==> src/rtl/exception_pkg.sv <==
`default_nettype none
// ============================================================================
// Module   : exception_pkg
// Brief    : Shared types for the commit-stage exception controller.
// Revision : 1.0 - initial release
// ============================================================================
package exception_pkg;

    typedef enum logic [4:0] {
        INT  = 5'h00,
        ADEL = 5'h04,
        ADES = 5'h05,
        SYS  = 5'h08,
        BP   = 5'h09,
        RI   = 5'h0a,
        CPU  = 5'h0b,
        OV   = 5'h0c
    } exc_code_t;

    typedef enum logic [1:0] {
        IDLE     = 2'd0,
        FLUSH    = 2'd1,
        REDIRECT = 2'd2
    } exc_state_t;

    typedef struct packed {
        logic        hit;
        logic        is_eret;
        exc_code_t   code;
        logic [31:0] epc;
        logic        bd;
        logic [31:0] bad_vaddr;
        logic        bad_vaddr_wen;
    } slot_result_t;

    // A faulting delay-slot instruction restarts at its branch.
    function automatic logic [31:0] restart_pc(input logic [31:0] pc, input logic in_delay_slot);
        return in_delay_slot ? (pc - 32'd4) : pc;
    endfunction

endpackage
`default_nettype wire

==> src/rtl/exception_slot_decode.sv <==
`default_nettype none
// ============================================================================
// Module   : exception_slot_decode
// Brief    : Combinational priority encoder for one commit slot.
// Revision : 1.0 - initial release
// ============================================================================
module exception_slot_decode
    import exception_pkg::*;
(
    input  logic         valid,
    input  logic         int_req,
    input  logic         iaddr_alignment_error,
    input  logic         daddr_alignment_error,
    input  logic         invalid_instruction,
    input  logic         priv_instruction,
    input  logic         syscall,
    input  logic         break_,
    input  logic         eret,
    input  logic         overflow,
    input  logic         mem_wen,
    input  logic         is_branch_slot,
    input  logic [31:0]  pc_address,
    input  logic [31:0]  mem_address,
    output slot_result_t result
);

    always_comb begin
        result     = '0;
        result.epc = restart_pc(pc_address, is_branch_slot);
        result.bd  = is_branch_slot;
        if (valid) begin
            result.hit = 1'b1;
            if (int_req) begin
                result.code = INT;
            end else if (iaddr_alignment_error) begin
                result.code          = ADEL;
                result.bad_vaddr     = pc_address;
                result.bad_vaddr_wen = 1'b1;
            end else if (syscall) begin
                result.code = SYS;
            end else if (break_) begin
                result.code = BP;
            end else if (invalid_instruction) begin
                result.code = RI;
            end else if (priv_instruction) begin
                result.code = CPU;
            end else if (overflow) begin
                result.code = OV;
            end else if (eret) begin
                result.is_eret = 1'b1;
            end else if (daddr_alignment_error) begin
                result.code          = mem_wen ? ADES : ADEL;
                result.bad_vaddr     = mem_address;
                result.bad_vaddr_wen = 1'b1;
            end else begin
                result.hit = 1'b0;
            end
        end
    end

endmodule
`default_nettype wire

==> src/rtl/exception_unit.sv <==
`default_nettype none
// ============================================================================
// Module   : exception_unit
// Brief    : Multi-slot exception/interrupt controller: arbitration, CP0
//            write-back, pipeline flush sequencing and fetch redirect.
//            Define EXC_INT_SYNC_EN to add a 2-flop interrupt synchroniser.
// Revision : 1.0 - initial release
// ============================================================================
module exception_unit
    import exception_pkg::*;
#(
    parameter int          ISSUE_WIDTH  = 2,
    parameter int          FLUSH_CYCLES = 2,
    parameter logic [31:0] EXC_VECTOR   = 32'hbfc00380
) (
    input  logic                        clk,
    input  logic                        rst,
    input  logic [ISSUE_WIDTH-1:0]      inst_valid,
    input  logic [ISSUE_WIDTH-1:0]      iaddr_alignment_error,
    input  logic [ISSUE_WIDTH-1:0]      daddr_alignment_error,
    input  logic [ISSUE_WIDTH-1:0]      invalid_instruction,
    input  logic [ISSUE_WIDTH-1:0]      priv_instruction,
    input  logic [ISSUE_WIDTH-1:0]      syscall,
    input  logic [ISSUE_WIDTH-1:0]      break_,
    input  logic [ISSUE_WIDTH-1:0]      eret,
    input  logic [ISSUE_WIDTH-1:0]      overflow,
    input  logic [ISSUE_WIDTH-1:0]      mem_wen,
    input  logic [ISSUE_WIDTH-1:0]      is_branch_slot,
    input  logic [ISSUE_WIDTH-1:0][31:0] pc_address,
    input  logic [ISSUE_WIDTH-1:0][31:0] mem_address,
    input  logic [31:0]                 epc_address,
    input  logic                        allow_interrupt,
    input  logic [7:0]                  interrupt_flag,
    input  logic                        is_inst,
    output logic                        exp_detect,
    output logic [ISSUE_WIDTH-1:0]      exp_kill_mask,
    output logic                        cp0_exp_en,
    output logic                        cp0_exl_clean,
    output logic                        cp0_exp_bad_vaddr_wen,
    output logic                        cp0_exp_bd,
    output logic [4:0]                  cp0_exp_code,
    output logic [31:0]                 cp0_exp_epc,
    output logic [31:0]                 cp0_exp_bad_vaddr,
    output logic                        redirect_valid,
    output logic [31:0]                 redirect_pc,
    input  logic                        redirect_ready,
    output logic                        busy
);

    localparam int                 c_CNT_W    = (FLUSH_CYCLES > 1) ? $clog2(FLUSH_CYCLES) : 1;
    localparam logic [c_CNT_W-1:0] c_CNT_LOAD = c_CNT_W'(FLUSH_CYCLES - 1);

    exc_state_t         r_state;
    exc_state_t         w_state_next;
    logic [c_CNT_W-1:0] r_cnt;
    logic [c_CNT_W-1:0] w_cnt_next;

    logic [7:0]             w_pending;
    logic                   w_int_req;
    slot_result_t           w_slot [ISSUE_WIDTH];
    slot_result_t           w_win;
    logic                   w_any_hit;
    logic [ISSUE_WIDTH-1:0] w_mask_raw;
    logic                   w_detect;

    logic        r_cp0_exp_en;
    logic        r_cp0_exl_clean;
    logic        r_cp0_bad_vaddr_wen;
    logic        r_cp0_bd;
    exc_code_t   r_cp0_code;
    logic [31:0] r_cp0_epc;
    logic [31:0] r_cp0_bad_vaddr;
    logic [31:0] r_redirect_pc;

`ifdef EXC_INT_SYNC_EN
    logic [7:0] r_int_sync1;
    logic [7:0] r_int_sync2;

    always_ff @(posedge clk or posedge rst) begin
        if (rst) begin
            r_int_sync1 <= '0;
            r_int_sync2 <= '0;
        end else begin
            r_int_sync1 <= interrupt_flag;
            r_int_sync2 <= r_int_sync1;
        end
    end

    assign w_pending = r_int_sync2;
`else
    assign w_pending = interrupt_flag;
`endif

    assign w_int_req = is_inst && allow_interrupt && (w_pending != 8'd0);

    // Interrupts are only taken on the oldest slot.
    generate
        for (genvar g = 0; g < ISSUE_WIDTH; g++) begin : g_slot
            exception_slot_decode u_decode (
                .valid                 (inst_valid[g]),
                .int_req               ((g == 0) ? w_int_req : 1'b0),
                .iaddr_alignment_error (iaddr_alignment_error[g]),
                .daddr_alignment_error (daddr_alignment_error[g]),
                .invalid_instruction   (invalid_instruction[g]),
                .priv_instruction      (priv_instruction[g]),
                .syscall               (syscall[g]),
                .break_                (break_[g]),
                .eret                  (eret[g]),
                .overflow              (overflow[g]),
                .mem_wen               (mem_wen[g]),
                .is_branch_slot        (is_branch_slot[g]),
                .pc_address            (pc_address[g]),
                .mem_address           (mem_address[g]),
                .result                (w_slot[g])
            );
        end
    endgenerate

    // Oldest hitting slot wins; the kill mask covers it and every younger slot.
    always_comb begin
        w_win      = '0;
        w_any_hit  = 1'b0;
        w_mask_raw = '0;
        for (int i = 0; i < ISSUE_WIDTH; i++) begin
            if (w_slot[i].hit && !w_any_hit) begin
                w_win     = w_slot[i];
                w_any_hit = 1'b1;
            end
            w_mask_raw[i] = w_any_hit;
        end
    end

    assign w_detect      = (r_state == IDLE) && w_any_hit;
    assign exp_detect    = w_detect;
    assign exp_kill_mask = w_detect ? w_mask_raw : '0;

    always_ff @(posedge clk or posedge rst) begin
        if (rst) begin
            r_cp0_exp_en        <= 1'b0;
            r_cp0_exl_clean     <= 1'b0;
            r_cp0_bad_vaddr_wen <= 1'b0;
            r_cp0_bd            <= 1'b0;
            r_cp0_code          <= INT;
            r_cp0_epc           <= '0;
            r_cp0_bad_vaddr     <= '0;
            r_redirect_pc       <= '0;
        end else begin
            r_cp0_exp_en        <= w_detect && !w_win.is_eret;
            r_cp0_exl_clean     <= w_detect && w_win.is_eret;
            r_cp0_bad_vaddr_wen <= w_detect && w_win.bad_vaddr_wen;
            r_cp0_bd            <= w_detect && w_win.bd;
            r_cp0_code          <= (w_detect && !w_win.is_eret) ? w_win.code : INT;
            r_cp0_epc           <= w_detect ? w_win.epc : '0;
            r_cp0_bad_vaddr     <= w_detect ? w_win.bad_vaddr : '0;
            if (w_detect) begin
                r_redirect_pc <= w_win.is_eret ? epc_address : EXC_VECTOR;
            end
        end
    end

    always_ff @(posedge clk or posedge rst) begin
        if (rst) begin
            r_state <= IDLE;
            r_cnt   <= '0;
        end else begin
            r_state <= w_state_next;
            r_cnt   <= w_cnt_next;
        end
    end

    always_comb begin
        w_state_next = r_state;
        w_cnt_next   = r_cnt;
        case (r_state)
            IDLE: begin
                if (w_detect) begin
                    w_state_next = FLUSH;
                    w_cnt_next   = c_CNT_LOAD;
                end
            end
            FLUSH: begin
                if (r_cnt == '0) begin
                    w_state_next = REDIRECT;
                end else begin
                    w_cnt_next = r_cnt - c_CNT_W'(1);
                end
            end
            REDIRECT: begin
                if (redirect_ready) begin
                    w_state_next = IDLE;
                end
            end
            default: begin
                w_state_next = IDLE;
                w_cnt_next   = '0;
            end
        endcase
    end

    assign cp0_exp_en            = r_cp0_exp_en;
    assign cp0_exl_clean         = r_cp0_exl_clean;
    assign cp0_exp_bad_vaddr_wen = r_cp0_bad_vaddr_wen;
    assign cp0_exp_bd            = r_cp0_bd;
    assign cp0_exp_code          = r_cp0_code;
    assign cp0_exp_epc           = r_cp0_epc;
    assign cp0_exp_bad_vaddr     = r_cp0_bad_vaddr;
    assign redirect_valid        = (r_state == REDIRECT);
    assign redirect_pc           = r_redirect_pc;
    assign busy                  = (r_state != IDLE);

endmodule
`default_nettype wire

==> config.mk <==
export PLATFORM = ihp-sg13g2
export DESIGN_NAME = exception_unit
export DESIGN_NICKNAME = d
export VERILOG_FILES = /design/src/rtl/exception_pkg.sv /design/src/rtl/exception_slot_decode.sv /design/src/rtl/exception_unit.sv
export SDC_FILE = /design/constraint.sdc
export NUM_CORES = 1
export LEC_CHECK = 0
export ABC_AREA = 1
export BUFFER_PORTS_ARGS = -buffer_cell sg13g2_buf_4
export CORE_MARGIN = 20
export CORE_UTILIZATION = 40
export CTS_BUF_LIST = sg13g2_buf_8
export DETAILED_ROUTE_END_ITERATION = 7
export PLACE_DENSITY = 0.67
export SKIP_CTS_REPAIR_TIMING = 1
export SYNTH_ARGS = -nofsm -noshare
export SYNTH_HDL_FRONTEND = slang
export SYNTH_HIERARCHICAL = 1
export SYNTH_SLANG_ARGS = --single-unit
==> constraint.sdc <==
create_clock -name clk -period 4.4 [get_ports clk]
set_input_delay 0.66 -clock clk [delete_from_list [all_inputs] [get_ports clk]]
set_output_delay 0.66 -clock clk [all_outputs]
set_load 0.1 [all_outputs]
==> flow_metrics.py, run 1 <==
metrics = {
    "placement": {
        "place_inst": 1268,
        "dpl.hpwl_mm": 31.62,
        "place_ws_ps": 1438,
        "gp_congestion": 0.6033,
        "port_buffers": 304,
    },
    "floorplan": {
        "die_w_um": 213.7,
        "rows": 45,
        "die_area_sq_mm": 0.04566,
        "ioPinCount": 305,
        "core_region_area_sq_mm": 0.02947,
        "n_tap_cell": 0,
        "die_y_um": 213.7,
        "initial_core_util": 0.4094,
    },
    "route": {
        "drc_errors": 0,
        "post_drt_wl_per_cell_um": 28.44,
        "vias": 7040,
        "avgViaCountPerCell": 5.462,
        "wl_mm": 36.66,
        "drtPass1Iterations": 4,
        "drt_iter0_drc": 388,
        "ant_nets": 0,
    },
    "hold_path": {
        "hold_class": "reg -> reg",
        "min_from": "r_cnt",
        "hold_path_depth": 1,
        "min_to": "r_state[1]",
    },
    "worst_setup_path": {
        "r2r_end": "cp0_exp_epc[18]",
        "r2r_start": "r_state[0]",
        "arrival_ps": 2830,
        "crit_chain": "buf_4 > nand2_1 > a21oi_1 > nor4_1 > a21oi_1 > inv_1 > nor2_1 > buf_1 > buf_1 > buf_1 > buf_1 > buf_1 > buf_1 > nand2_1 > o21ai_1",
        "critPathKind": "in -> reg",
        "cpMostUsedCell": "buf_1",
        "start_kind": "primary input",
        "crit_fanout": 8,
        "worstSetupEndpointType": "flop",
        "crit_slowest_cell": "nor2_1",
        "rrSetupSlack_ps": 2440,
        "required_ps": 4500,
        "critical_path.max_stage_delay_ps": 290,
        "worstRegToRegCells": 11,
    },
    "logic_synthesis": {
        "yosysTopAreaCellShare": 0.4385,
        "avgSynthCellArea_sq_um": 12.81,
        "synth_most_common_cell": "nand2_1",
        "synth_area_leaders": "dfrbpq_1, nand2_1, nor2_1",
        "ys.flop_type": "dfrbpq_1",
        "synth_top_area_cell": "dfrbpq_1",
        "synth_cell_types": 31,
        "netlist_instances": 942,
        "yosys_register_bits": 108,
        "ys_seq_area_frac": 0.4385,
        "netlist_area_sq_mm": 0.01207,
        "ys_warn_count": 5,
        "synthTopCellsByCount": "nand2_1, inv_1, nor2_1, dfrbpq_1, o21ai_1",
    },
    "cts": {
        "h-tree-depth": 4,
        "ctsRootBufferMaster": "buf_8",
        "numCtsBuffers": 17,
        "clock_sinks": 108,
        "cts_tree": "done",
        "clkSlewWorstSetupHoldPaths_ps": 40,
        "clockBufferDepth": 2,
        "clk_latency_ps": 230,
    },
    "layout": {
        "antenna_cells": 0,
        "drive_above_1_share": 0.2661,
        "instances_no_fill": 1289,
        "n_fill_cell": 1691,
        "final_nets": 1482,
        "syn2layout_area_growth_pct": 41.03,
    },
    "grt": {
        "grt_usage": 0.1073,
        "grt_pass1_wl_mm": 54.06,
        "grt_overflow": 0,
        "grt_max_degree": 17,
        "grt_pass1_vias": 7249,
        "antenna_found_initial": 0,
    },
    "sta": {
        "hold_violations": 0,
        "setup_viol": 0,
        "drv_fanout": 1,
        "fin_crit_sh": 0.6201,
        "grt_setup_unrepaired": "false",
        "maxSlewHeadroom": 0.8617,
        "postLayoutSetupSlackWorst_ps": 1672,
        "tns_ps": 0,
        "maxSlewViolCount": 0,
        "finClkSkew_ps": 2.490,
        "min_period_ps": 2728,
        "max_slew.worst_pin.slew_ps": 346.9,
        "fmaxAchievable_mhz": 366.5,
    },
    "job": {
        "cap_violations": 0,
    },
    "pwr": {
        "peakVddDrop_uv": 4449,
        "powerDensity_mw_per_mm2": 198.7,
        "leakage_nw": 889.3,
        "finalPower_mw": 3.382,
    },
    "run_status": {
        "failed_checks": "max-fanout violations",
        "status": "complete, but fails checks",
    },
}
==> routing by layer <==
layer | vias to the layer above | wire (um) | GRT usage
Metal2 | 3148 | 18040 | 0.2477
Metal5 | - | 0 | 0
Metal3 | 124 | 17770 | 0.1850
Metal1 | 3768 | - | -
Metal4 | 0 | 853 | 0.003231
==> critical path, delay by kind of cell <==
kind / cells / cell delay (ps)
AOI/OAI and AO/OA: 3 / 450
buffers and inverters: 8 / 1170
and+or+nand+nor: 4 / 540
==> cell usage in the layout (no fill, tap or decap), types with 8 or more instances in the layout <==
master and n:
nor3_1 8, dfrbpq_1 108, nor4_1 11, o21ai_1 79, buf_8 17, buf_4 304, nand2_1 222, a21oi_1 13
inv_1 140, nand3_1 36, nor2_1 114, buf_1 76, nor2b_1 10, a22oi_1 73, nand2b_1 13, xnor2_1 17
==> through the flow <==
| stage | utilization | hold WS (ps) | area, sq um |
|---|---|---|---|
| after floorplan | - | 257.4 | 12070 |
| after global placement | 0.5631 | 268.1 | 16600 |
| after detailed placement | 0.5631 | 264.8 | 16600 |
| after CTS | 0.5774 | 275.2 | 17020 |
| after global routing | 0.5774 | 307.1 | 17020 |
| final | 0.5774 | 276.5 | 17020 |
==> registers in the layout (all words and copies together), names as in the netlist <==
register               cells
cp0_exp_bad_vaddr_wen      1
cp0_exl_clean              1
cp0_exp_bd                 1
cp0_exp_bad_vaddr         32
cp0_exp_code               5
r_cnt                      1
r_state                    2
redirect_pc               32
cp0_exp_epc               32
cp0_exp_en                 1
==> worst max path at each step <==
stage               slack, ps  cells past startpoint         startpoint               endpoint
CTS                      1670                      9    allow_interrupt       exp_kill_mask[0]
detailed placement       1440                     15    allow_interrupt        cp0_exp_epc[18]
floorplan                1640                      8  interrupt_flag[2]       exp_kill_mask[1]
finish                   1670                     15    allow_interrupt        cp0_exp_epc[18]
global placement         1540                     15    allow_interrupt        cp0_exp_epc[15]
global route             1470                     15    allow_interrupt  cp0_exp_bad_vaddr[15]
==> cell families after synthesis <==
| kind of cell | after synthesis | synth area share |
|---|---|---|
| other | 3 | 0.001805 |
| XOR/XNOR | 23 | 0.02767 |
| buffers and inverters | 195 | 0.1011 |
| AO/OA/AOI/OAI | 172 | 0.1422 |
| flip-flops | 108 | 0.4385 |
| AND/OR/NAND/NOR | 441 | 0.2887 |
==> area by class of cell <==
class,count,area [sq um],share of cell area
clock buffer,17,401.0,0.02356
clock inverter,4,21.77,0.001279
inverter,140,776.6,0.04563
multi-input combinational,636,5536,0.3253
sequential,108,5291,0.3109
tie,4,29.03,0.001706
timing repair buffer,380,4964,0.2917
==> where the power goes <==
part,total [mW],internal (mW),switching (mW)
sequential,1.59,1.55,0.0427
clock,0.523,0.285,0.238
combinational,1.27,0.360,0.909
total,3.38,2.19,1.19
Note: power is estimated with default switching activity, not from simulation.
==> inputs of run 2 (changes only) <==
==> constraint.sdc (replaced) <==
create_clock -name clk -period 2.6 [get_ports clk]
set_input_delay 0.39 -clock clk [delete_from_list [all_inputs] [get_ports clk]]
set_output_delay 0.39 -clock clk [all_outputs]
set_load 0.1 [all_outputs]
==> run 2 against run 1 <==
The run still ends with max-fanout violations unresolved; non-clock buffer count is 7 higher; worst setup slack worse by 1100 ps; total power is 70% higher; count of clock-buffer cells in the layout stayed put; die area stayed put; combinational power is 69% higher; critical endpoint is now exp_kill_mask[1]; largest cell class unchanged.
==> flow_metrics.py, run 2 (synthesis gave the netlist of run 1 again) <==
metrics = {
    "run_status": {
        "failed_checks": "max-fanout violations",
        "status": "complete, but fails checks",
    },
    "cts": {
        "ctsRootBufferMaster": "buf_8",
        "numCtsBuffers": 17,
        "clock_sinks": 108,
        "clockBufferDepth": 2,
        "cts_tree": "done",
        "clk_latency_ps": 240,
        "clkSlewWorstSetupHoldPaths_ps": 30,
        "h-tree-depth": 4,
    },
    "pwr": {
        "powerDensity_mw_per_mm2": 336.1,
        "leakage_nw": 888.8,
        "peakVddDrop_uv": 5478,
        "p_int_mw": 3.714,
        "finalPower_mw": 5.740,
        "pwr-share-clk": 0.155,
        "switching_share": 0.3528,
        "switchingPower_mw": 2.025,
        "p_comb_frac": 0.375,
        "pwr-share-seq": 0.470,
    },
    "worst_setup_path": {
        "critPathKind": "in -> out",
        "r2r_start": "r_state[0]",
        "arrival_ps": 1660,
        "crit_slowest_cell": "nor4_1",
        "start_kind": "primary input",
        "worstSetupEndpointType": "output pin",
        "required_ps": 2210,
        "critical_path.max_stage_delay_ps": 190,
        "rrSetupSlack_ps": 1300,
        "r2r_end": "cp0_exp_bad_vaddr[1]",
        "worstRegToRegCells": 8,
        "crit_chain": "buf_4 > nor4_1 > a21oi_1 > nor4_1 > a21oi_1 > nor2_1 > nor2_2 > buf_1 > buf_4",
        "path_buf_inv": 3,
        "crit_fanout": 6,
        "path_delay_family": "simple AND/OR/NAND/NOR gates",
    },
    "layout": {
        "syn2layout_area_growth_pct": 41.53,
        "instances_no_fill": 1296,
        "final_nets": 1489,
        "antenna_cells": 0,
        "post-route-util": 0.5794,
        "multiInputGateArea_sq_mm": 0.005536,
        "seqCellArea_sq_mm": 0.005291,
        "layout_common_cells": "buf_4, nand2_1, inv_1",
        "final_common_cell": "buf_4",
        "drive_above_1_share": 0.2685,
        "n_fill_cell": 1679,
    },
    "sta": {
        "fmaxAchievable_mhz": 488.9,
        "setup_viol": 0,
        "fin_crit_sh": 0.7867,
        "drv_fanout": 1,
        "maxSlewHeadroom": 0.8730,
        "whs_ps": 278.6,
        "hold_violations": 0,
        "grt_setup_unrepaired": "false",
        "max_slew.worst_pin.slew_ps": 318.4,
        "tns_ps": 0,
        "min_period_ps": 2045,
        "finClkSkew_ps": 4.471,
        "maxSlewViolCount": 0,
    },
    "hold_path": {
        "hold_path_depth": 1,
        "min_from": "r_cnt",
        "hold_class": "reg -> reg",
        "min_to": "r_state[1]",
    },
    "grt": {
        "grt_overflow": 0,
        "grt_pass1_vias": 7251,
        "grt_pass1_wl_mm": 54.86,
        "antenna_found_initial": 0,
        "grt_max_degree": 17,
        "grt_usage": 0.1093,
    },
    "placement": {
        "place_inst": 1275,
        "gp_congestion": 0.6083,
        "port_buffers": 304,
        "dpl.hpwl_mm": 32.00,
    },
    "route": {
        "avgViaCountPerCell": 5.488,
        "route.metal3.wl_mm": 17.87,
        "vias": 7113,
        "post_drt_wl_per_cell_um": 28.73,
        "dr_wl_metal4_um": 781,
        "routed.top_layer": "Metal4",
        "drt_iter0_drc": 329,
        "drc_errors": 0,
        "wl_metal2_mm": 18.58,
        "ant_nets": 0,
        "wl_mm": 37.23,
        "drtPass1Iterations": 4,
    },
    "job": {
        "cap_violations": 0,
    },
    "floorplan": {
        "die_area_sq_mm": 0.04566,
        "rows": 45,
        "ioPinCount": 305,
        "die_w_um": 213.7,
        "initial_core_util": 0.4094,
        "die_y_um": 213.7,
        "n_tap_cell": 0,
        "core_region_area_sq_mm": 0.02947,
    },
}
[run 2: cell count changes in the layout (fill, tap and decap cells not counted)]
| cell | before | now |
|---|---|---|
| buf_2 | 0 | 5 |
| buf_1 | 76 | 78 |
[run 2: stage by stage]
step / setup slack (ps) / cell area, sq um
after floorplan: 146.9 / 12070
final: 554.7 / 17080
after global routing: 365.3 / 17080
after detailed placement: 473.5 / 16660
after CTS: 529.7 / 17080
after global placement: 530.1 / 16660
[run 2: layer usage]
layer / vias to the layer above / global-route usage
Metal4: 0 / 0.001077
Metal3: 146 / 0.1834
Metal5: - / 0
Metal2: 3176 / 0.2611
Metal1: 3791 / -
[run 2: power by group through the flow]
stage,sequential [mW],clock [mW],combinational [mW]
after floorplan,3.56,0,0.574
final,2.70,0.890,2.15
after global routing,2.71,0.971,2.27
after detailed placement,2.72,0,2.16
after global placement,2.72,0,2.15
after CTS,2.70,0.910,2.16
[run 2: how the worst max path moves through the flow]
stage / from / endpoint / cells past startpoint
after floorplan: rst / cp0_exl_clean / 1
after global placement: interrupt_flag[2] / cp0_exp_epc[18] / 10
after detailed placement: interrupt_flag[3] / redirect_pc[13] / 12
after CTS: interrupt_flag[3] / exp_detect / 9
after global routing: interrupt_flag[2] / exp_kill_mask[1] / 9
final: interrupt_flag[2] / exp_kill_mask[1] / 9
[run 2: layout make-up]
type,count,share of cell area
sequential,108,0.3098
inverter,140,0.04547
multi-input combinational,636,0.3241
clock buffer,17,0.02348
clock inverter,4,0.001275
timing repair buffer,387,0.2942
tie,4,0.001700
